## src/rtl/isp_frame_sequencer_if.sv

```systemverilog
// ---------------------------------------------------------------------------
// isp_frame_sequencer_if
// Groups the frame sequencer's control and status signals into one bundle.
//   iStart       frame-start request, one-cycle pulse
//   iValid       sensor pixel valid
//   oAccept      pixel admitted this cycle when iValid=1
//   iStageDone   per-stage done pulses (bit 0 = demosaic)
//   oStageReset  synchronous reset pulse to all stages
//   oBusy        sequencer not idle
//   oFrameDone   one-cycle frame completion pulse
//   oError       sticky drain-timeout flag
//   oPixCnt      pixels admitted in the current frame
//   oFrameCnt    completed frames (wraps)
// Modports: master drives requests and observes status (sensor side /
// system controller); slave is the sequencer itself.
// ---------------------------------------------------------------------------
interface isp_frame_sequencer_if #(
   parameter int NUM_STAGES = 3
);
   logic                  iStart;
   logic                  iValid;
   logic                  oAccept;
   logic [NUM_STAGES-1:0] iStageDone;
   logic [NUM_STAGES-1:0] oStageReset;
   logic                  oBusy;
   logic                  oFrameDone;
   logic                  oError;
   logic [31:0]           oPixCnt;
   logic [15:0]           oFrameCnt;

   modport master (
      output iStart, iValid, iStageDone,
      input  oAccept, oStageReset, oBusy, oFrameDone, oError, oPixCnt, oFrameCnt
   );

   modport slave (
      input  iStart, iValid, iStageDone,
      output oAccept, oStageReset, oBusy, oFrameDone, oError, oPixCnt, oFrameCnt
   );
endinterface

```

## src/rtl/isp_frame_sequencer.sv

```systemverilog
// ---------------------------------------------------------------------------
// isp_frame_sequencer
// Central frame controller for the demosaic -> filter -> rgb2ycc chain.
// A start request clears every stage, exactly width*height pixels are
// admitted, then the sequencer waits for all stages to report done (or
// times out) before reporting completion and returning to idle.
// Ports:
//   clk      system clock, all state on the rising edge
//   reset_n  asynchronous active-low reset
//   bus      isp_frame_sequencer_if.slave (requests in, status out)
// ---------------------------------------------------------------------------
module isp_frame_sequencer #(
   parameter int width      = 320,
   parameter int height     = 240,
   parameter int NUM_STAGES = 3,
   parameter int TIMEOUT    = 1048576
) (
   input  logic                  clk,
   input  logic                  reset_n,
   isp_frame_sequencer_if.slave  bus
);

   localparam logic [31:0] FRAME_SIZE = 32'(width * height);
   // Counter only needs to reach TIMEOUT-1 before the FSM leaves DRAIN.
   localparam int TW = $clog2(TIMEOUT);
   localparam logic [TW-1:0] TIMEOUT_LAST = TW'(TIMEOUT - 1);
   localparam logic [NUM_STAGES-1:0] ALL_ONES = '1;

   typedef enum logic [2:0] {
      IDLE,
      CLEAR,
      RUN,
      DRAIN,
      DONE,
      ERROR
   } state_t;

   state_t                stateReg, stateNext;
   logic                  pendingReg, pendingNext;
   logic [31:0]           pixCntReg, pixCntNext;
   logic [15:0]           frameCntReg, frameCntNext;
   logic [NUM_STAGES-1:0] doneMaskReg, doneMaskNext;
   logic [TW-1:0]         timeoutReg, timeoutNext;
   logic                  errorReg, errorNext;

   logic                  accept;
   logic                  admit;
   logic [NUM_STAGES-1:0] mergedDone;

   assign accept     = (stateReg == RUN) && (pixCntReg < FRAME_SIZE);
   assign admit      = accept && bus.iValid;
   // Includes this cycle's pulses so a final done bit is acted on at once.
   assign mergedDone = doneMaskReg | bus.iStageDone;

   // State register
   always_ff @(posedge clk or negedge reset_n) begin
      if (!reset_n) begin
         stateReg    <= IDLE;
         pendingReg  <= 1'b0;
         pixCntReg   <= '0;
         frameCntReg <= '0;
         doneMaskReg <= '0;
         timeoutReg  <= '0;
         errorReg    <= 1'b0;
      end else begin
         stateReg    <= stateNext;
         pendingReg  <= pendingNext;
         pixCntReg   <= pixCntNext;
         frameCntReg <= frameCntNext;
         doneMaskReg <= doneMaskNext;
         timeoutReg  <= timeoutNext;
         errorReg    <= errorNext;
      end
   end

   // Next-state and datapath updates
   always_comb begin
      stateNext    = stateReg;
      pendingNext  = pendingReg;
      pixCntNext   = pixCntReg;
      frameCntNext = frameCntReg;
      doneMaskNext = doneMaskReg;
      timeoutNext  = timeoutReg;
      errorNext    = errorReg;

      // Requests arriving mid-frame are remembered one deep; a second one
      // while already pending simply leaves the flag set (dropped).
      if (bus.iStart && (stateReg != IDLE) && (stateReg != DONE)) begin
         pendingNext = 1'b1;
      end

      unique case (stateReg)
         IDLE: begin
            if (bus.iStart || pendingReg) begin
               stateNext   = CLEAR;
               pendingNext = 1'b0;
            end
         end
         CLEAR: begin
            pixCntNext   = '0;
            doneMaskNext = '0;
            timeoutNext  = '0;
            errorNext    = 1'b0;
            stateNext    = RUN;
         end
         RUN: begin
            doneMaskNext = mergedDone;
            if (admit) begin
               pixCntNext = pixCntReg + 32'd1;
               if (pixCntReg == FRAME_SIZE - 32'd1) begin
                  stateNext = DRAIN;
               end
            end
         end
         DRAIN: begin
            doneMaskNext = mergedDone;
            timeoutNext  = timeoutReg + TW'(1);
            if (mergedDone == ALL_ONES) begin
               stateNext = DONE;
            end else if (timeoutReg == TIMEOUT_LAST) begin
               stateNext = ERROR;
            end
         end
         DONE: begin
            frameCntNext = frameCntReg + 16'd1;
            // A request in this very cycle chains straight into the next frame.
            if (pendingReg || bus.iStart) begin
               stateNext   = CLEAR;
               pendingNext = 1'b0;
            end else begin
               stateNext = IDLE;
            end
         end
         ERROR: begin
            errorNext = 1'b1;
            stateNext = IDLE;
         end
         default: begin
            stateNext = IDLE;
         end
      endcase
   end

   // Stage reset is also forced while the sequencer itself is held in reset.
   assign bus.oStageReset = (!reset_n || stateReg == CLEAR || stateReg == ERROR)
                            ? ALL_ONES : '0;
   assign bus.oAccept     = accept;
   assign bus.oBusy       = (stateReg != IDLE);
   assign bus.oFrameDone  = (stateReg == DONE);
   assign bus.oError      = errorReg;
   assign bus.oPixCnt     = pixCntReg;
   assign bus.oFrameCnt   = frameCntReg;

endmodule

```

## src/flat_wrapper.sv

```systemverilog
// flat-port wrapper written by rule: the top's interface ports become plain ports
module isp_frame_sequencer_flat 
#(
   parameter int width      = 320,
   parameter int height     = 240,
   parameter int NUM_STAGES = 3,
   parameter int TIMEOUT    = 1048576
)
  (clk, reset_n, bus_iStart, bus_iValid, bus_iStageDone, bus_oAccept, bus_oStageReset, bus_oBusy, bus_oFrameDone, bus_oError, bus_oPixCnt, bus_oFrameCnt);
  isp_frame_sequencer_if #(.NUM_STAGES(NUM_STAGES)) bus_i ();
  input  logic clk;
  input  logic reset_n;
  input wire logic [$bits(bus_i.iStart)-1:0] bus_iStart;
  input wire logic [$bits(bus_i.iValid)-1:0] bus_iValid;
  input wire logic [$bits(bus_i.iStageDone)-1:0] bus_iStageDone;
  output wire logic [$bits(bus_i.oAccept)-1:0] bus_oAccept;
  output wire logic [$bits(bus_i.oStageReset)-1:0] bus_oStageReset;
  output wire logic [$bits(bus_i.oBusy)-1:0] bus_oBusy;
  output wire logic [$bits(bus_i.oFrameDone)-1:0] bus_oFrameDone;
  output wire logic [$bits(bus_i.oError)-1:0] bus_oError;
  output wire logic [$bits(bus_i.oPixCnt)-1:0] bus_oPixCnt;
  output wire logic [$bits(bus_i.oFrameCnt)-1:0] bus_oFrameCnt;
  assign bus_i.iStart = bus_iStart;
  assign bus_i.iValid = bus_iValid;
  assign bus_i.iStageDone = bus_iStageDone;
  assign bus_oAccept = bus_i.oAccept;
  assign bus_oStageReset = bus_i.oStageReset;
  assign bus_oBusy = bus_i.oBusy;
  assign bus_oFrameDone = bus_i.oFrameDone;
  assign bus_oError = bus_i.oError;
  assign bus_oPixCnt = bus_i.oPixCnt;
  assign bus_oFrameCnt = bus_i.oFrameCnt;
  isp_frame_sequencer #(.width(width), .height(height), .NUM_STAGES(NUM_STAGES), .TIMEOUT(TIMEOUT)) u_core (.clk(clk), .reset_n(reset_n), .bus(bus_i));
endmodule
```

## config.mk

```make
export PLATFORM = asap7
export DESIGN_NAME = isp_frame_sequencer_flat
export DESIGN_NICKNAME = d
export VERILOG_FILES = /design/src/rtl/isp_frame_sequencer_if.sv /design/src/rtl/isp_frame_sequencer.sv /design/src/flat_wrapper.sv
export SDC_FILE = /design/constraint.sdc
export NUM_CORES = 1
export LEC_CHECK = 0
export BUFFER_PORTS_ARGS = -buffer_cell BUFx2_ASAP7_75t_R
export CELL_PAD_IN_SITES_DETAIL_PLACEMENT = 1
export CELL_PAD_IN_SITES_GLOBAL_PLACEMENT = 1
export CORE_UTILIZATION = 40
export CORNER = TC
export DETAILED_ROUTE_END_ITERATION = 16
export GPL_TIMING_DRIVEN = 1
export PLACE_DENSITY = 0.7
export SLEW_MARGIN = 20
export SYNTH_ARGS = -nofsm -noshare
export SYNTH_HDL_FRONTEND = slang
export SYNTH_SLANG_ARGS = --single-unit
```

## constraint.sdc

```tcl
# times in ps, capacitances in fF
create_clock -name clk -period 695 [get_ports clk]
set_clock_uncertainty 10 [all_clocks]
set_input_delay 0 -clock clk [delete_from_list [all_inputs] [get_ports clk]]
set_output_delay 0 -clock clk [all_outputs]
set_load 2 [all_outputs]
```

## asap7_excerpts/config.mk

```make
# Some lines of asap7/config.mk
# A value set with ?= is a default, which the design's own settings replace.
export DONT_USE_CELLS          = *x1p*_ASAP7* *xp*_ASAP7*
export DONT_USE_CELLS          += SDF* ICG*
export IO_PLACER_H             ?= M4
export IO_PLACER_V             ?= M5
export MIN_ROUTING_LAYER       ?= M2
export MIN_CLK_ROUTING_LAYER   ?= M4
export MAX_ROUTING_LAYER       ?= M7
```

## asap7_excerpts/tech.lef

```lef
# Some lines of asap7/lef/asap7_tech_1x_201209.lef
LAYER M2
  TYPE ROUTING ;
  DIRECTION HORIZONTAL ;
  WIDTH 0.018 ;
  PITCH 0.045 0.036 ;
END M2
LAYER M3
  TYPE ROUTING ;
  DIRECTION VERTICAL ;
  PITCH 0.036 ;
  WIDTH 0.018 ;
END M3
LAYER M4
  TYPE ROUTING ;
  DIRECTION HORIZONTAL ;
  PITCH 0.048 ;
  WIDTH 0.024 ;
END M4
LAYER M5
  TYPE ROUTING ;
  DIRECTION VERTICAL ;
  PITCH 0.048 ;
  WIDTH 0.024 ;
END M5
LAYER M6
  TYPE ROUTING ;
  DIRECTION HORIZONTAL ;
  PITCH 0.064 ;
  WIDTH 0.032 ;
END M6
LAYER M7
  TYPE ROUTING ;
  DIRECTION VERTICAL ;
  PITCH 0.064 ;
  WIDTH 0.032 ;
  TYPE ROUTING ;
  DIRECTION VERTICAL ;
END M7
# Some lines of asap7/lef/asap7sc7p5t_28_R_1x_220121a.lef
SITE asap7sc7p5t
  CLASS CORE ;
  SIZE 0.054 BY 0.270 ;
END asap7sc7p5t
```

## asap7_excerpts/setRC.tcl

```tcl
# Some lines of asap7/setRC.tcl
# Resistance in kohm and capacitance in fF, per um of wire. Final timing uses extracted values instead.
set_layer_rc -layer M2 -resistance 4.62311E-02 -capacitance 1.84542E-01
set_layer_rc -layer M3 -resistance 3.63251E-02 -capacitance 1.53955E-01
set_layer_rc -layer M4 -resistance 2.03083E-02 -capacitance 1.89434E-01
set_layer_rc -layer M5 -resistance 1.93005E-02 -capacitance 1.71593E-01
set_layer_rc -layer M6 -resistance 1.18619E-02 -capacitance 1.76146E-01
set_layer_rc -layer M7 -resistance 1.25311E-02 -capacitance 1.47030E-01
set_wire_rc -signal -resistance 3.23151E-02 -capacitance 1.73323E-01
set_wire_rc -clock -resistance 5.13971E-02 -capacitance 1.44549E-01
```

## asap7_excerpts/cells.lib

```liberty
/* Excerpt of the cell library that the flow read, with its values unchanged. It holds, for a
   selection of cell families, the type with the most total area after synthesis (run 1). It also
   covers part of the worst setup path after layout (run 1). Some of that path's arcs have their
   delay table, with only the index points near the path's slews and loads. Further tables are
   examples, with their first few index points only. Units and nominal conditions, the same in each
   file, are given once. Everything else is left out. */
/* asap7/lib/NLDM/asap7sc7p5t_AO_RVT_TT_nldm_211120.lib.gz */
library (asap7sc7p5t_AO_RVT_TT_nldm_211120) {
  delay_model : table_lookup;
  capacitive_load_unit (1,ff);
  leakage_power_unit : "1pW";
  time_unit : "1ps";
  voltage_unit : "1V";
  nom_temperature : 25;
  nom_voltage : 0.7;
  operating_conditions (PVT_0P7V_25C) {
    process : 1;
    temperature : 25;
    voltage : 0.7;
  }
  lu_table_template (delay_template_7x7_x1) {
    variable_1 : input_net_transition;
    variable_2 : total_output_net_capacitance;
  }
  cell (AOI21x1_ASAP7_75t_R) {
    area : 0.11664;
    pin (Y) {
      direction : output;
      function : "(!A1 * !B) + (!A2 * !B)";
      max_capacitance : 23.04;
      timing () {
        related_pin : "A2";
        timing_sense : negative_unate;
        timing_type : combinational;
        cell_rise (delay_template_7x7_x1) {
          index_1 ("10, 20, 40");
          index_2 ("0.36, 0.72");
          values ( \
            "10.205, 11.6247", \
            "12.4691, 14.1163", \
            "15.6743, 17.6764" \
          );
        }
      }
    }
    pin (A1) {
      direction : input;
      capacitance : 1.11252;
    }
    pin (A2) {
      direction : input;
      capacitance : 0.963289;
    }
    pin (B) {
      direction : input;
      capacitance : 1.13437;
    }
  }
}
/* asap7/lib/NLDM/asap7sc7p5t_INVBUF_RVT_TT_nldm_220122.lib.gz */
library (asap7sc7p5t_INVBUF_RVT_TT_nldm_211120) {
  lu_table_template (delay_template_7x7_x1) {
    variable_1 : input_net_transition;
    variable_2 : total_output_net_capacitance;
  }
  power_lut_template (power_template_7x7_x1) {
    variable_1 : input_transition_time;
    variable_2 : total_output_net_capacitance;
  }
  cell (INVx1_ASAP7_75t_R) {
    area : 0.04374;
    leakage_power () {
      value : 51.1588;
    }
    pin (Y) {
      direction : output;
      function : "!A";
      max_capacitance : 46.08;
      internal_power () {
        related_pin : "A";
        rise_power (power_template_7x7_x1) {
          index_1 ("5, 10, 20");
          index_2 ("0.72, 1.44, 2.88");
          values ( \
            "0.121576, 0.124757, 0.126906", \
            "0.116237, 0.119238, 0.120157", \
            "0.114365, 0.116262, 0.120033" \
          );
        }
      }
    }
    pin (A) {
      direction : input;
      capacitance : 0.619928;
    }
  }
  cell (INVx2_ASAP7_75t_R) {
    area : 0.05832;
    pin (Y) {
      direction : output;
      function : "!A";
      max_capacitance : 92.16;
      timing () {
        related_pin : "A";
        timing_sense : negative_unate;
        timing_type : combinational;
        cell_rise (delay_template_7x7_x1) {
          index_1 ("80, 160, 320");
          index_2 ("5.76, 11.52, 23.04");
          values ( \
            "38.1003, 53.869, 77.4781", \
            "52.263, 74.0819, 105.708", \
            "71.2707, 101.886, 145.512" \
          );
        }
      }
    }
    pin (A) {
      direction : input;
      capacitance : 1.19281;
    }
  }
}
/* asap7/lib/NLDM/asap7sc7p5t_SEQ_RVT_TT_nldm_220123.lib */
library (asap7sc7p5t_SEQ_RVT_TT_nldm_220123) {
  lu_table_template (delay_template_7x7) {
    variable_1 : input_net_transition;
    variable_2 : total_output_net_capacitance;
  }
  power_lut_template (passive_power_template_7x1) {
    variable_1 : input_transition_time;
  }
  cell (DFFASRHQNx1_ASAP7_75t_R) {
    area : 0.37908;
    leakage_power () {
      value : 288.555;
    }
    pin (QN) {
      direction : output;
      function : "IQN";
      max_capacitance : 46.08;
      timing () {
        related_pin : "CLK";
        timing_sense : non_unate;
        timing_type : rising_edge;
        cell_fall (delay_template_7x7) {
          index_1 ("10, 20, 40, 80");
          index_2 ("5.76, 11.52");
          values ( \
            "82.3745, 103.994", \
            "85.7377, 107.359", \
            "91.4094, 113.046", \
            "99.6339, 121.274" \
          );
        }
      }
    }
    pin (CLK) {
      direction : input;
      capacitance : 0.462899;
      internal_power () {
        when : "(!D * !RESETN * !SETN * !QN)";
        rise_power (passive_power_template_7x1) {
          index_1 ("5, 10, 20");
          values ( \
            "0.267014, 0.264108, 0.259228" \
          );
        }
      }
    }
    pin (D) {
      direction : input;
      capacitance : 0.561679;
    }
    pin (RESETN) {
      direction : input;
      capacitance : 0.73979;
    }
    pin (SETN) {
      direction : input;
      capacitance : 1.07945;
    }
    ff (IQN,IQNN) {
      clear : "!SETN";
      clocked_on : "CLK";
      next_state : "!D";
      preset : "!RESETN";
    }
  }
}
/* asap7/lib/NLDM/asap7sc7p5t_SIMPLE_RVT_TT_nldm_211120.lib.gz */
library (asap7sc7p5t_SIMPLE_RVT_TT_nldm_211120) {
  lu_table_template (delay_template_7x7_x1) {
    variable_1 : input_net_transition;
    variable_2 : total_output_net_capacitance;
  }
  cell (AND4x1_ASAP7_75t_R) {
    area : 0.10206;
    pin (Y) {
      direction : output;
      function : "(A * B * C * D)";
      max_capacitance : 46.08;
      timing () {
        related_pin : "B";
        timing_sense : positive_unate;
        timing_type : combinational;
        cell_rise (delay_template_7x7_x1) {
          index_1 ("40, 80");
          index_2 ("2.88, 5.76, 11.52");
          values ( \
            "46.6872, 59.0501, 82.215", \
            "53.5603, 66.1227, 89.52" \
          );
        }
      }
    }
    pin (A) {
      direction : input;
      capacitance : 0.59462;
    }
    pin (B) {
      direction : input;
      capacitance : 0.552521;
    }
    pin (C) {
      direction : input;
      capacitance : 0.549304;
    }
    pin (D) {
      direction : input;
      capacitance : 0.567779;
    }
  }
  cell (NOR2x1_ASAP7_75t_R) {
    area : 0.08748;
    pin (Y) {
      direction : output;
      function : "(!A * !B)";
      max_capacitance : 46.08;
      timing () {
        related_pin : "B";
        timing_sense : negative_unate;
        timing_type : combinational;
        cell_fall (delay_template_7x7_x1) {
          index_1 ("20, 40, 80");
          index_2 ("11.52, 23.04");
          values ( \
            "48.0189, 85.2409", \
            "55.0684, 92.5107", \
            "69.7167, 107.044" \
          );
        }
      }
    }
    pin (A) {
      direction : input;
      capacitance : 1.00136;
    }
    pin (B) {
      direction : input;
      capacitance : 1.01718;
    }
  }
  cell (XNOR2x2_ASAP7_75t_R) {
    area : 0.16038;
    leakage_power () {
      value : 236.537;
    }
    pin (Y) {
      direction : output;
      function : "(A * B) + (!A * !B)";
      max_capacitance : 92.16;
    }
    pin (A) {
      direction : input;
      capacitance : 0.972655;
    }
    pin (B) {
      direction : input;
      capacitance : 0.940348;
    }
  }
}
```

; Word-level counts from Yosys, hierarchy flattened
; Index checks and enable logic that the tools add are counted.
[word_totals]
ff_bits = 76
latch_bits = 0
mem_bits_rw = 0
mem_bits_ro = 0
output_inout_bits = 55
wordCells = 59
mem_count = 0
[op_classes]
addsub = 3
n_mul = 0
div = 0
order_cmp = 1
eq_ne = 13
shifts = 0
mux = 16
bitwise_logic = 1
n_reduce_logical = 18
[ops]
columns = op, count
row1 = $pmux 32 s2, 1
row2 = $pmux 20 s2, 1
row3 = $add 32x1->32 const B, 1
row4 = $eq 32x17->1 const B, 1
row5 = $lt 32x17->1 const B, 1
row6 = $mux 32, 1
row7 = $add 20x1->20 const B, 1
row8 = $eq 20x20->1 const B, 1
row9 = $mux 3, 6
row10 = $add 16x1->16 const B, 1
row11 = $pmux 3 s5, 1
row12 = $eq 3x3->1 const B, 3
row13 = $reduce_bool 2->1, 4
row14 = $eq 3x2->1 const B, 2
row15 = $pmux 3 s2, 1
row16 = $logic_and 1x1->1, 4
row17 = $mux 1, 4
row18 = $ne 2x1->1 const B, 2
row19 = $reduce_and 4->1, 1
row20 = $reduce_or 2->1, 2
row21 = $eq 3x1->1 const B, 1
row22 = $logic_not 3->1, 1
row23 = $logic_or 1x1->1, 3
row24 = $ne 3x1->1 const B, 1
row25 = 7 further kinds, 7

; Logic depth before layout (Yosys ltp)
; Gate-level depths: netlist (run 1).
[logic_depth]
ltp_word = 6
ltp_mapped = 8
mapped_depth_nobuf = 6

; Worst setup path after synthesis (run 1)
; Ideal clock, no wire load.
[synth_path]
kind = flip-flop to flip-flop
start = register u_core.timeoutReg[3]
end = register u_core.stateReg[2]
t_arrival_ps = 343.1
slack_ps = 319.6
stages_incl_launch_ff = 7
n_path_buf = 0
period_less_slack_ps = 375.4
path_cell_list = DFFASRHQNx1 OR5x1 OR4x1 OR3x1 OR4x1 OAI21x1 AND5x2
[synth_via]
elab_chain_cells = 3
[synth_rtl]
columns = item, line_no
row1 = "start, declared", isp_frame_sequencer.sv:43  ; logic [TW-1:0] timeoutReg, timeoutNext;
row2 = "start signal, assigned", isp_frame_sequencer.sv:71  ; timeoutReg <= timeoutNext;
row3 = $eq 20x20->1, isp_frame_sequencer.sv:120  ; end else if (timeoutReg == TIMEOUT_LAST) begin
row4 = $ne 3x1->1 (no source line), -
row5 = $reduce_and 4->1 (no source line), -
row6 = "end signal, assigned", isp_frame_sequencer.sv:66  ; stateReg <= stateNext;
row7 = "end, declared", isp_frame_sequencer.sv:38  ; state_t stateReg, stateNext;
; No other way between the ends.
; A chain may end at the register's enable or synchronous reset.

; Worst setup path in the final report (run 1)
[layout_path]
start = register u_core.stateReg[1]
end = register u_core.pixCntReg[23] (netlist: u_core.bus.oPixCnt[23])
[layout_via]
elab_chain_cells = 5
elab_cells_between_ends = 8
[layout_rtl]
columns = item, line_no
row1 = $eq 3x2->1, "isp_frame_sequencer.sv:50, isp_frame_sequencer.sv:92"
row2 = $logic_and 1x1->1, isp_frame_sequencer.sv:50  ; assign accept = (stateReg == RUN) && (pixCntReg < FRAME_SIZE);
row3 = $logic_and 1x1->1, isp_frame_sequencer.sv:51  ; assign admit = accept && bus.iValid;
row4 = $ne 2x1->1 (no source line), -
row5 = $reduce_and 2->1 (no source line), -
row6 = "end signal, assigned", isp_frame_sequencer.sv:68  ; pixCntReg <= pixCntNext;
row7 = "end, declared", isp_frame_sequencer.sv:40  ; logic [31:0] pixCntReg, pixCntNext;
; Several ways; a longest one is shown, not always the timed one.

; The excerpt's cells in the synthesized netlist (run 1)
[synth_cells_by_type]
columns = cell, count, area_um2
row1 = DFFASRHQNx1, 76, 28.810
row2 = INVx1, 64, 2.799
row3 = XNOR2x2, 17, 2.726
row4 = NOR2x1, 19, 1.662
row5 = AOI21x1, 8, 0.933
row6 = AND4x1, 6, 0.612
row7 = INVx2, 1, 0.058
row8 = types not in the excerpt (20), 192, 19.289
row9 = all cells, 383, 56.891

; Worst setup path after layout (run 1), arc by arc
; Extracted parasitics: loads include the wires, and delays are computed at the effective capacitance, not at the whole load.
[layout_path_start]
kind = flip-flop to flip-flop
launch_clock_arrival_ps = 63.5
[layout_path_arcs]
columns = cell, pins, edge_in_out, wire_delay_in_ps, in_slew_ps, fanout, load_fF, arc_delay_ps
row1 = DFFASRHQNx1, CLK -> QN, rise -> fall, 0.0, 24.2, 11, 10.02, 102.5
row2 = INVx2, A -> Y, fall -> rise, 0.5, 88.2, 17, 14.33, 59.6
row3 = AND3x1, B -> Y, rise -> rise, 0.6, 83.7, 4, 3.68, 50.2
row4 = AND4x1, B -> Y, rise -> rise, 0.4, 40.1, 4, 3.36, 48.7
row5 = NOR2x1, B -> Y, rise -> fall, 0.1, 38.1, 20, 16.48, 68.3
row6 = OR5x1, C -> Y, fall -> fall, 1.5, 132.7, 1, 1.02, 64.6
row7 = AOI21x1, A2 -> Y, fall -> rise, 0.1, 20.2, 1, 0.63, 13.7
[layout_capture]
t_arrival_ps = 474.5
required_ps = 729.4
slack_ps = 254.9

==> metrics.log, run 1 <==
[metrics] status: completed
[metrics] power density normalized to cell area: 4860 nW/µm²
[metrics] switching share of power: 43.7%
[metrics] category of the worst setup path capture point: register
[metrics] n_diodes: 0
[metrics] clock tree from TritonCTS: done
[metrics] summed instance area of the synthesized netlist: 56.9 µm²
[metrics] chain of cells forming the critical path: INVx2 > AND3x1 > AND4x1 > NOR2x1 > OR5x1 > AOI21x1
[metrics] layout net count: 546
[metrics] endpoint arrival time on the critical path: 475 ps
[metrics] synthesis warning total: 1
[metrics] sequential share of the synthesized area: 50.6%
[metrics] die area: 194 µm²
[metrics] total number of clock tree sinks: 76
[metrics] internal power: 0.190 mW
[metrics] Seq pwr share: 34.7%
[metrics] crit-path max FO: 20
[metrics] number of global-route vias before repair: 3888
[metrics] Worst path max stage delay: 103 ps
[metrics] Sum Neg Setup Slack: 0 ps
[metrics] Post-Synthesis Mean Instance Area: 0.149 µm²
[metrics] first drt pass iteration count: 3
[metrics] highest clock rate: 2270 MHz
[metrics] part of the total power dissipated in the clock network: 24.7%
[metrics] kind of critical path: reg2reg
[metrics] Final HPWL DP: 810 µm
[metrics] GRT overflow: 0
[metrics] vertical die dimension: 13.9 µm
[metrics] total vias in the final route: 4011
[metrics] number of vias per cell: 6.37
[metrics] Starting DRT DRC Count: 112
[metrics] post-CTS setup-driven buffer insertion count: 0
[metrics] ratio of cells with drive above 1 in the final layout: 31.4%
[metrics] CTS clk-pin slew, worst paths: 24 ps
[metrics] die width: 13.9 µm
[metrics] part of the power in combinational logic: 40.6%
[metrics] end point of the critical path: u_core.bus.oPixCnt[23]
[metrics] final critical-path share of the clock period: 63.3%
[metrics] critical path launch point type: register
[metrics] maximum number of pins on one net before global-route repair: 40
[metrics] Gate Count Post-Synth: 383
[metrics] Leak Pwr: 50.9 nW
[metrics] largest vdd supply drop: 1.52 mV
[metrics] slack of the worst reg-to-reg path: 255 ps
[metrics] I/O pin count: 62
[metrics] area growth from synthesis to layout: 22.1%
[metrics] remaining number of nets flagged by the antenna check after routing: 0
[metrics] post-placement cell count: 595
[metrics] first-pass GRT wire length: 1.86 mm
[metrics] DRC violation count after routing: 0
[metrics] headroom to the max-slew limit: 46.2%
[metrics] cell family contributing the most delay on the critical path: simple AND/OR/NAND/NOR gates
[metrics] Worst EP required: 729 ps
[metrics] post-synthesis sequential element count: 76
[metrics] Reg2Reg Depth: 6
[metrics] row count: 43
[metrics] power dissipated by switching net loads: 0.148 mW
[metrics] beginning of the worst register-to-register path: u_core.stateReg[1]
[metrics] GPL Wtd Cong: 0.514
[metrics] CTS root buffer: BUFx4_ASAP7_75t_R
[metrics] start point of the critical path: u_core.stateReg[1]
[metrics] smallest hold slack: 10.5 ps
[metrics] clock buffers created by TritonCTS: 9
[metrics] Synth cell types: 27
[metrics] Final Routed Wirelength: 1.13 mm
[metrics] pre-CTS WS: 251 ps
[metrics] crit path setup slack, layout: 255 ps
[metrics] setup repair after global routing missed its margin: false
[metrics] number of buffer and inverter stages on the critical path: 1
[metrics] clock latency of the later-clocked register in the worst-skew pair: 64 ps
[metrics] H-tree depth: 3
[metrics] DR WL/cell: 1.79 µm
[metrics] GRT Overall Usage: 7.46%
[metrics] transition at the pin with the smallest max-transition slack: 172 ps
[metrics] core box area: 138 µm²
[metrics] cells resized by post-CTS repair: 0
[metrics] starting density of the core: 41.2%
[metrics] total number of cells along the worst setup path: 6
[metrics] endpoint of the worst register-to-register path: u_core.bus.oPixCnt[23]
[metrics] number of buffers between clock root and the deepest sink: 2
[metrics] Final Hold Fails: 0
[metrics] post-layout minimum cycle time: 440 ps
[metrics] Slew Limit Fails: 0
[metrics] Max-Cap Viols: 0
[metrics] count of input and output buffers: 61
[metrics] type of the most critical hold path: in2async
[metrics] Setup Viol. Count Final: 0
[metrics] Final Non-Filler Cells: 630
[metrics] master of the slowest instance on the critical path: DFFASRHQNx1_ASAP7_75t_R
flip-flops by register name, indices dropped and copies added, names as in the netlist:
signal / cells
u_core.bus.oPixCnt: 32
u_core.timeoutReg: 20
u_core.bus.oFrameCnt: 16
u_core.doneMaskReg: 3
u_core.stateReg: 3
u_core.bus.oError: 1
u_core.pendingReg: 1
tightest hold or removal path: stages:
cell	delay, ps
BUFx2_ASAP7_75t_R	13
BUFx2_ASAP7_75t_R	15
BUFx2_ASAP7_75t_R	15
BUFx2_ASAP7_75t_R	22
BUFx3_ASAP7_75t_R	56
power groups by stage:
| stage | clock (mW) | combinational, mW | sequential (mW) |
|---|---|---|---|
| 2_1_floorplan | 0 | 0.119 | 0.113 |
| 3_3_place_gp | 0 | 0.132 | 0.120 |
| 3_5_place_dp | 0 | 0.133 | 0.120 |
| 4_1_cts | 0.0857 | 0.138 | 0.117 |
| 5_1_grt | 0.0899 | 0.145 | 0.119 |
| 6_report | 0.0836 | 0.137 | 0.117 |
timing repair:
item,in CTS,in global routing
endpoints found under the hold margin,45,0
setup endpoints to repair,0,0
hold buffers,19,0
layout make-up:
class / count / area, µm²
flip-flops and latches: 76 / 28.8
fillers: 953 / 68.4
clock buffers: 13 / 1.44
inverters: 65 / 2.86
clock inverters: 3 / 0.233
well taps: 86 / 2.51
tie cells: 76 / 3.32
repair buffers: 82 / 6.01
multi-input cells: 229 / 24.3
metrics by stage:
step / utilization (%) / power [mW] / area (µm²)
after global placement: 48.2 / 0.252 / 66.4
after detailed placement: 48.2 / 0.253 / 66.4
after global routing: 50.4 / 0.354 / 69.5
final: 50.4 / 0.338 / 69.5
after CTS: 50.4 / 0.341 / 69.5
after floorplan: - / 0.232 / 60.2
cell usage in the layout (no fill, tap or decap), drive strengths merged:
| cell | count |
|---|---|
| OA21 | 10 |
| OR4 | 13 |
| INV | 68 |
| OR3 | 26 |
| NAND2 | 13 |
| OR5 | 8 |
| TIEHI | 76 |
| XNOR2 | 17 |
| AND3 | 13 |
| XOR2 | 4 |
| AND4 | 6 |
| DFFASRHQN | 76 |
| AO21 | 21 |
| OA31 | 1 |
| AO22 | 4 |
| OA222 | 1 |
| AOI21 | 8 |
| BUF | 95 |
| OR2 | 15 |
| AND5 | 1 |
| NOR3 | 2 |
| OAI21 | 23 |
| AO221 | 1 |
| OA211 | 13 |
| AND2 | 10 |
| NOR2 | 19 |
kinds of logic after synthesis:
| family | count (synthesis) | synth area share, % |
|---|---|---|
| other cells | 1 | 0.0769 |
| compound gates | 82 | 15.9 |
| simple gates | 126 | 20.9 |
| xor+xnor | 21 | 5.92 |
| buf+inv | 77 | 6.56 |
| flops | 76 | 50.6 |
cells in the mapped netlist (all sizes together):
library cell	count	area, µm²
AND2	10	0.875
AND3	13	1.14
AND4	6	0.612
AND5	1	0.292
AO21	21	1.84
AO22	4	0.525
AO221	1	0.146
AOI21	8	0.933
BUF	12	0.875
DFFASRHQN	76	28.8
INV	65	2.86
NAND2	13	1.14
NOR2	19	1.66
NOR3	2	0.321
OA21	10	1.02
OA211	13	1.52
OA222	1	0.175
OA31	1	0.219
OAI21	23	2.68
OR2	15	1.31
OR3	26	2.27
OR4	13	1.33
OR5	8	0.933
TIEHI	1	0.0437
XNOR2	17	2.73
XOR2	4	0.642
metal layers:
layer	GRT usage, %	wire length, µm	vias up
M4	1.72	57	47
M6	0	0	0
M5	2.98	42	0
M7	0	0	-
M1	-	-	1521
M2	16.6	455	2294
M3	15.3	574	149
worst min-delay path by stage:
stage,from,endpoint,cells past startpoint
after floorplan,reset_n,u_core.bus.oError,0
after global placement,reset_n,u_core.doneMaskReg[1],1
after detailed placement,reset_n,u_core.timeoutReg[18],1
after CTS,bus_iStart,u_core.pendingReg,7
after global routing,bus_iStart,u_core.pendingReg,7
final,reset_n,u_core.bus.oPixCnt[22],5
Power figures use the tool's default switching activity.
==> run 2, diff against run 1 <==
Settings changed: PLACE_DENSITY 0.7 to 0.72.
Clock period 695 ps to 370 ps, I/O delays scaled along.
==> run 2 against run 1 <==
Worst hold slack lost 7.5 ps. Utilization grew 2.0 points. Routed wire length grew 2.7%. Non-clock buffer count grew 30.
==> metrics.log, run 2 (synthesized netlist as in run 1, its figures left out) <==
[metrics] status: completed
[metrics] critical path launch point type: register
[metrics] internal power: 0.377 mW (+98%)
[metrics] number of global-route vias before repair: 4052 (+4.2%)
[metrics] Starting DRT DRC Count: 87 (-22%)
[metrics] power dissipated by switching net loads: 0.298 mW (+100%)
[metrics] endpoint arrival time on the critical path: 395 ps (-80 ps)
[metrics] clock buffers created by TritonCTS: 9 (unchanged)
[metrics] Final Hold Fails: 0 (unchanged)
[metrics] CTS root buffer: BUFx4_ASAP7_75t_R
[metrics] CTS clk-pin slew, worst paths: 26 ps (+2 ps)
[metrics] clock latency of the later-clocked register in the worst-skew pair: 64 ps (about the same)
[metrics] die width: 13.9 µm (unchanged)
[metrics] count of input and output buffers: 61 (unchanged)
[metrics] power density normalized to cell area: 9340 nW/µm² (+92%)
[metrics] GRT overflow: 0 (unchanged)
[metrics] row count: 43 (unchanged)
[metrics] Leak Pwr: 56.3 nW (+11%)
[metrics] DRC violation count after routing: 0 (unchanged)
[metrics] area growth from synthesis to layout: 27.0%
[metrics] maximum number of pins on one net before global-route repair: 53 (+33%)
[metrics] final cell utilization of the core: 52.4% (+2.0 points)
[metrics] top routing layer used: M5
[metrics] chain of cells forming the critical path: OR5x1 > OR4x1 > OR3x1 > OR4x1 > OAI21x1 > AND5x2
[metrics] I/O pin count: 62 (unchanged)
[metrics] crit path setup slack, layout: 12.7 ps (-242 ps)
[metrics] number of fill cells in the layout: 990 (+3.9%)
[metrics] Sum Neg Setup Slack: 0 ps (unchanged)
[metrics] die area: 194 µm² (unchanged)
[metrics] Seq pwr share: 31.0% (-3.7 points)
[metrics] routed length on M4: 72 µm (+26%)
[metrics] H-tree depth: 3 (unchanged)
[metrics] M3 routed wirelength: 607 µm (+5.7%)
[metrics] Final HPWL DP: 863 µm (+6.5%)
[metrics] category of the worst setup path capture point: register
[metrics] starting density of the core: 41.2% (unchanged)
[metrics] pre-CTS WS: 16.1 ps (-235 ps)
[metrics] part of the power in combinational logic: 45.5% (+4.9 points)
[metrics] commonest cells after routing, fill and taps aside: BUFx2_ASAP7_75t_R (80), DFFASRHQNx1_ASAP7_75t_R (76), TIEHIx1_ASAP7_75t_R (76)
[metrics] number of buffer and inverter stages on the critical path: 0 (-1)
[metrics] Final Routed Wirelength: 1.16 mm (+2.7%)
[metrics] Max-Cap Viols: 0 (unchanged)
[metrics] crit-path max FO: 6 (-70%)
[metrics] largest vdd supply drop: 2.56 mV (+68%)
[metrics] GPL Wtd Cong: 0.529 (+3.0%)
[metrics] part of the total power dissipated in the clock network: 23.5% (-1.2 points)
[metrics] GRT Overall Usage: 7.60% (+0.14 points)
[metrics] first-pass GRT wire length: 1.91 mm (+2.9%)
[metrics] Worst path max stage delay: 78 ps (-24 ps)
[metrics] final critical-path share of the clock period: 96.6% (+33 points)
[metrics] post-layout minimum cycle time: 357 ps (-82.8 ps)
[metrics] Setup Viol. Count Final: 0 (unchanged)
[metrics] Slew Limit Fails: 0 (unchanged)
[metrics] DR WL/cell: 1.76 µm (-1.9%)
[metrics] setup repair after global routing missed its margin: false
[metrics] n_diodes: 0 (unchanged)
[metrics] layout net count: 576 (+5.5%)
[metrics] max FFs per register: 32 (unchanged)
[metrics] clock tree from TritonCTS: done
[metrics] total number of cells along the worst setup path: 6 (unchanged)
[metrics] cell family contributing the most delay on the critical path: simple AND/OR/NAND/NOR gates
[metrics] highest clock rate: 2800 MHz (+23%)
[metrics] master of the slowest instance on the critical path: DFFASRHQNx1_ASAP7_75t_R
[metrics] total power draw: 0.675 mW (+100%)
[metrics] remaining number of nets flagged by the antenna check after routing: 0 (unchanged)
[metrics] first drt pass iteration count: 3 (unchanged)
[metrics] headroom to the max-slew limit: 59.9% (+14 points)
[metrics] kind of critical path: reg2reg
[metrics] vertical die dimension: 13.9 µm (unchanged)
[metrics] Worst EP required: 407 ps (-322 ps)
[metrics] number of buffers between clock root and the deepest sink: 2 (unchanged)
[metrics] transition at the pin with the smallest max-transition slack: 128 ps (-44.0 ps)
[metrics] library cell appearing most often on the critical path: OR4x1_ASAP7_75t_R
[metrics] core box area: 138 µm² (unchanged)
[metrics] total vias in the final route: 4170 (+4.0%)
[metrics] Reg2Reg Depth: 6 (unchanged)
[metrics] M2 Wirelength: 441 µm (-3.1%)
[metrics] ratio of cells with drive above 1 in the final layout: 35.0% (+3.6 points)
[metrics] type of the most critical hold path: in2async
[metrics] switching share of power: 44.1% (+0.39 points)
[metrics] total number of clock tree sinks: 76 (unchanged)
[metrics] cells resized by post-CTS repair: 0 (unchanged)
[metrics] number of vias per cell: 6.32 (-0.76%)
[metrics] most common cell after layout, fill and taps aside: BUFx2_ASAP7_75t_R
run 2: changes by cell type in the layout (fill, tap and decap cells not counted):
cell                before  now
INVx6_ASAP7_75t_R        0    2
BUFx6f_ASAP7_75t_R       0    2
BUFx3_ASAP7_75t_R        2   30
BUFx8_ASAP7_75t_R        1    0
BUFx2_ASAP7_75t_R       82   80
INVx5_ASAP7_75t_R        0    1
run 2: routing by layer:
metal | global-route usage, % | up-vias
M1 | - | 1581
M2 | 16.2 | 2363
M3 | 16.2 | 173
M4 | 1.72 | 53
M5 | 2.85 | 0
M6 | 0 | 0
M7 | 0 | -
run 2: final cells by class:
type	instances	area [µm²]	area share [%]
sequential	76	28.8	39.9
multi-input combinational	229	24.3	33.6
timing repair buffer	112	8.75	12.1
tie	76	3.32	4.60
inverter	65	2.86	3.96
tap	86	2.51	3.47
clock buffer	10	1.12	1.55
clock inverter	6	0.569	0.787
run 2: what timing repair did:
item                      in CTS  in global routing
hold endpoints to repair      32                  0
setup buffers                  0                  0
hold buffers                  19                  0
run 2: path summary, 6_finish.rpt:
check                                     startpoint                     end  slack (ps)
worst max-delay path            u_core.timeoutReg[0]      u_core.stateReg[2]          13
worst min-delay path                         reset_n  u_core.bus.oPixCnt[16]           3
worst max register to register  u_core.timeoutReg[0]      u_core.stateReg[2]          13
worst min register to register     u_core.bus.oError       u_core.bus.oError          50
max in group asynchronous                    reset_n  u_core.bus.oPixCnt[12]         303
min in group clk                          bus_iStart       u_core.pendingReg          11
run 2: worst min-delay path, delay by kind of cell:
family / cells / cell delay [ps]
buf+inv: 5 / 111
run 2: power by group through the flow:
stage	Combinational, mW	Clock (mW)	Sequential, mW
floorplan	0.223	0	0.212
global placement	0.295	0	0.214
detailed placement	0.300	0	0.215
CTS	0.308	0.162	0.209
global route	0.322	0.168	0.211
finish	0.307	0.158	0.209
run 2: stage by stage:
stage	std cells	cell area [µm²]	hold slack, ps
2_1_floorplan	458	60.2	-31.2
3_3_place_gp	625	69.2	14.1
3_5_place_dp	625	69.2	15.0
4_1_cts	660	72.2	1.72
5_1_grt	660	72.2	2.61
6_report	660	72.2	3.00
==> run 3, diff against run 2 <==
Settings changed: CORE_UTILIZATION 40 to 42, PLACE_DENSITY 0.72 to 0.75, REMOVE_ABC_BUFFERS set to 1.
==> run 3 against run 2 <==
The flow now finishes with violations (negative hold slack). Total power is 1.6% lower. Final area down 1.1%. First-iteration DRC count is 15% higher. Combinational power decreased by 5%. Via count up 0.22%. Sequential power about the same. Utilization is 1.9 points higher. Largest power group unchanged.
==> metrics.log, run 3 (synthesized netlist as in run 1, its figures left out) <==
[metrics] setup repair after global routing missed its margin: false
[metrics] Setup Viol. Count Final: 0 (unchanged)
[metrics] highest clock rate: 2840 MHz (+1.4%)
[metrics] H-tree depth: 3 (unchanged)
[metrics] final critical-path share of the clock period: 95.2% (-1.3 points)
[metrics] DRC violation count after routing: 0 (unchanged)
[metrics] total number of clock tree sinks: 76 (unchanged)
[metrics] most common cell after layout, fill and taps aside: BUFx2_ASAP7_75t_R
[metrics] largest vdd supply drop: 3.13 mV (+22%)
[metrics] failing checks: negative hold slack
[metrics] total vias in the final route: 4179 (+0.22%)
[metrics] chain of cells forming the critical path: OR5x1 > BUFx3 > OR3x1 > OR3x1 > OR3x1 > XOR2x2 > AND2x2
[metrics] layout net count: 567 (-1.6%)
[metrics] status: finished, violations left
[metrics] number of global-route vias before repair: 4027 (-0.62%)
[metrics] final cell utilization of the core: 54.3% (+1.9 points)
[metrics] GPL Wtd Cong: 0.526 (-0.45%)
[metrics] master of the slowest instance on the critical path: DFFASRHQNx1_ASAP7_75t_R
[metrics] Worst path max stage delay: 80 ps (about the same)
[metrics] commonest cells after routing, fill and taps aside: BUFx2_ASAP7_75t_R (78), DFFASRHQNx1_ASAP7_75t_R (76), TIEHIx1_ASAP7_75t_R (76)
[metrics] clock buffers created by TritonCTS: 9 (unchanged)
[metrics] Max-Cap Viols: 0 (unchanged)
[metrics] smallest hold slack: -2.74 ps (-5.74 ps)
[metrics] max FFs per register: 32 (unchanged)
[metrics] post-layout minimum cycle time: 352 ps (-4.96 ps)
[metrics] CTS clk-pin slew, worst paths: 25 ps (about the same)
[metrics] Final Routed Wirelength: 1.15 mm (-1.0%)
[metrics] row count: 42 (-2.3%)
[metrics] Final Non-Filler Cells: 649 (-1.7%)
[metrics] type of the most critical hold path: in2async
[metrics] Slew Limit Fails: 0 (unchanged)
[metrics] headroom to the max-slew limit: 26.6% (-33 points)
[metrics] first-pass GRT wire length: 1.88 mm (-1.4%)
[metrics] starting density of the core: 43.2% (+2.0 points)
[metrics] number of buffers between clock root and the deepest sink: 2 (unchanged)
[metrics] endpoint arrival time on the critical path: 389 ps (-5 ps)
[metrics] I/O pin count: 62 (unchanged)
[metrics] clock latency of the later-clocked register in the worst-skew pair: 64 ps (about the same)
[metrics] kind of critical path: reg2reg
[metrics] first drt pass iteration count: 2 (-1)
[metrics] ratio of cells with drive above 1 in the final layout: 34.0% (-1.0 points)
[metrics] total power draw: 0.664 mW (-1.6%)
[metrics] critical path launch point type: register
[metrics] DR WL/cell: 1.77 µm (+0.64%)
[metrics] crit-path max FO: 5 (-1)
[metrics] GRT overflow: 0 (unchanged)
[metrics] number of fill cells in the layout: 939 (-5.2%)
[metrics] maximum number of pins on one net before global-route repair: 77 (+45%)
[metrics] library cell appearing most often on the critical path: OR3x1_ASAP7_75t_R
[metrics] CTS root buffer: BUFx4_ASAP7_75t_R
[metrics] vertical die dimension: 13.6 µm (-2.1%)
[metrics] Leak Pwr: 55.2 nW (-2.1%)
[metrics] Starting DRT DRC Count: 100 (+15%)
[metrics] die area: 186 µm² (-4.1%)
[metrics] Final Hold Fails: 2 (+2)
[metrics] n_diodes: 0 (unchanged)
[metrics] Final HPWL DP: 841 µm (-2.6%)
[metrics] category of the worst setup path capture point: register
[metrics] GRT Overall Usage: 7.99% (+0.39 points)
[metrics] core box area: 132 µm² (-4.5%)
[metrics] area growth from synthesis to layout: 25.6%
[metrics] post-placement cell count: 617 (-1.3%)
[metrics] count of input and output buffers: 61 (unchanged)
[metrics] cells resized by post-CTS repair: 0 (unchanged)
[metrics] Worst EP required: 407 ps (about the same)
[metrics] power density normalized to cell area: 9290 nW/µm² (-0.49%)
[metrics] clock tree from TritonCTS: done
[metrics] remaining number of nets flagged by the antenna check after routing: 0 (unchanged)
[metrics] die width: 13.6 µm (-2.1%)
[metrics] transition at the pin with the smallest max-transition slack: 235 ps (+107 ps)
[metrics] number of vias per cell: 6.44 (+1.9%)
-- run 3: changes by cell type in the layout (fill, tap and decap cells not counted) --
cell                previous run  this run
BUFx3_ASAP7_75t_R             30        25
BUFx8_ASAP7_75t_R              0         3
BUFx2_ASAP7_75t_R             80        78
INVx6_ASAP7_75t_R              2         0
BUFx10_ASAP7_75t_R             1         0
BUFx6f_ASAP7_75t_R             2         1
INVx5_ASAP7_75t_R              1         0
-- run 3: metrics by stage --
stage | instance area [µm²] | TNS, ps | setup slack, ps
after detailed placement | 68.5 | 0 | 21.0
final | 71.4 | 0 | 17.7
after global placement | 68.5 | 0 | 24.7
after CTS | 71.4 | 0 | 18.0
after global routing | 71.4 | 0 | 10.8
after floorplan | 59.3 | -828 | -75.4
-- run 3: worst paths after layout --
path / from / end / slack (ps) / cells past startpoint
setup / recovery: u_core.timeoutReg[3] / u_core.timeoutReg[13] / 18 / 7
setup reg to reg: u_core.timeoutReg[3] / u_core.timeoutReg[13] / 18 / 7
max in group asynchronous: reset_n / u_core.bus.oFrameCnt[14] / 296 / 3
min in group clk: bus_iStart / u_core.pendingReg / 10 / 7
hold / removal: reset_n / u_core.bus.oPixCnt[27] / -3 / 3
hold reg to reg: u_core.bus.oError / u_core.bus.oError / 48 / 1
-- run 3: where the power goes --
part,internal (mW),total (mW),switching (mW)
Combinational,0.115,0.291,0.176
Clock,0.0767,0.162,0.0854
Sequential,0.189,0.211,0.0220
-- run 3: critical path: cells and delay by family, from the launching register on --
| kind | cells | cell delay, ps |
|---|---|---|
| buffers and inverters | 1 | 27 |
| flip-flops | 1 | 80 |
| AND/OR/NAND/NOR | 5 | 184 |
| XOR/XNOR | 1 | 35 |
-- run 3: layout make-up --
class                      count  area [µm²]  share of cell area [%]
clock buffer                  13        1.52                    2.12
clock inverter                 3       0.233                   0.327
inverter                      65        2.86                    4.00
multi-input combinational    229        24.3                    34.0
sequential                    76        28.8                    40.3
tap                           84        2.45                    3.43
tie                           76        3.32                    4.65
timing repair buffer         103        7.95                    11.1
-- run 3: routing by layer --
metal | part of all wire [%] | vias up | track usage (%) | wire, µm
M1 | - | 1563 | - | -
M2 | 38 | 2396 | 17.0 | 433
M3 | 52 | 170 | 16.6 | 602
M7 | 0 | - | 0 | 0
M6 | 0 | 0 | 0 | 0
M4 | 6.2 | 50 | 2.27 | 71
M5 | 3.7 | 0 | 3.09 | 42
-- run 3: repair_timing --
item / in CTS / in global routing
hold endpoints to repair: 84 / 0
hold buffers: 16 / 0
setup buffers: 0 / 0
setup endpoints to repair: 0 / 0
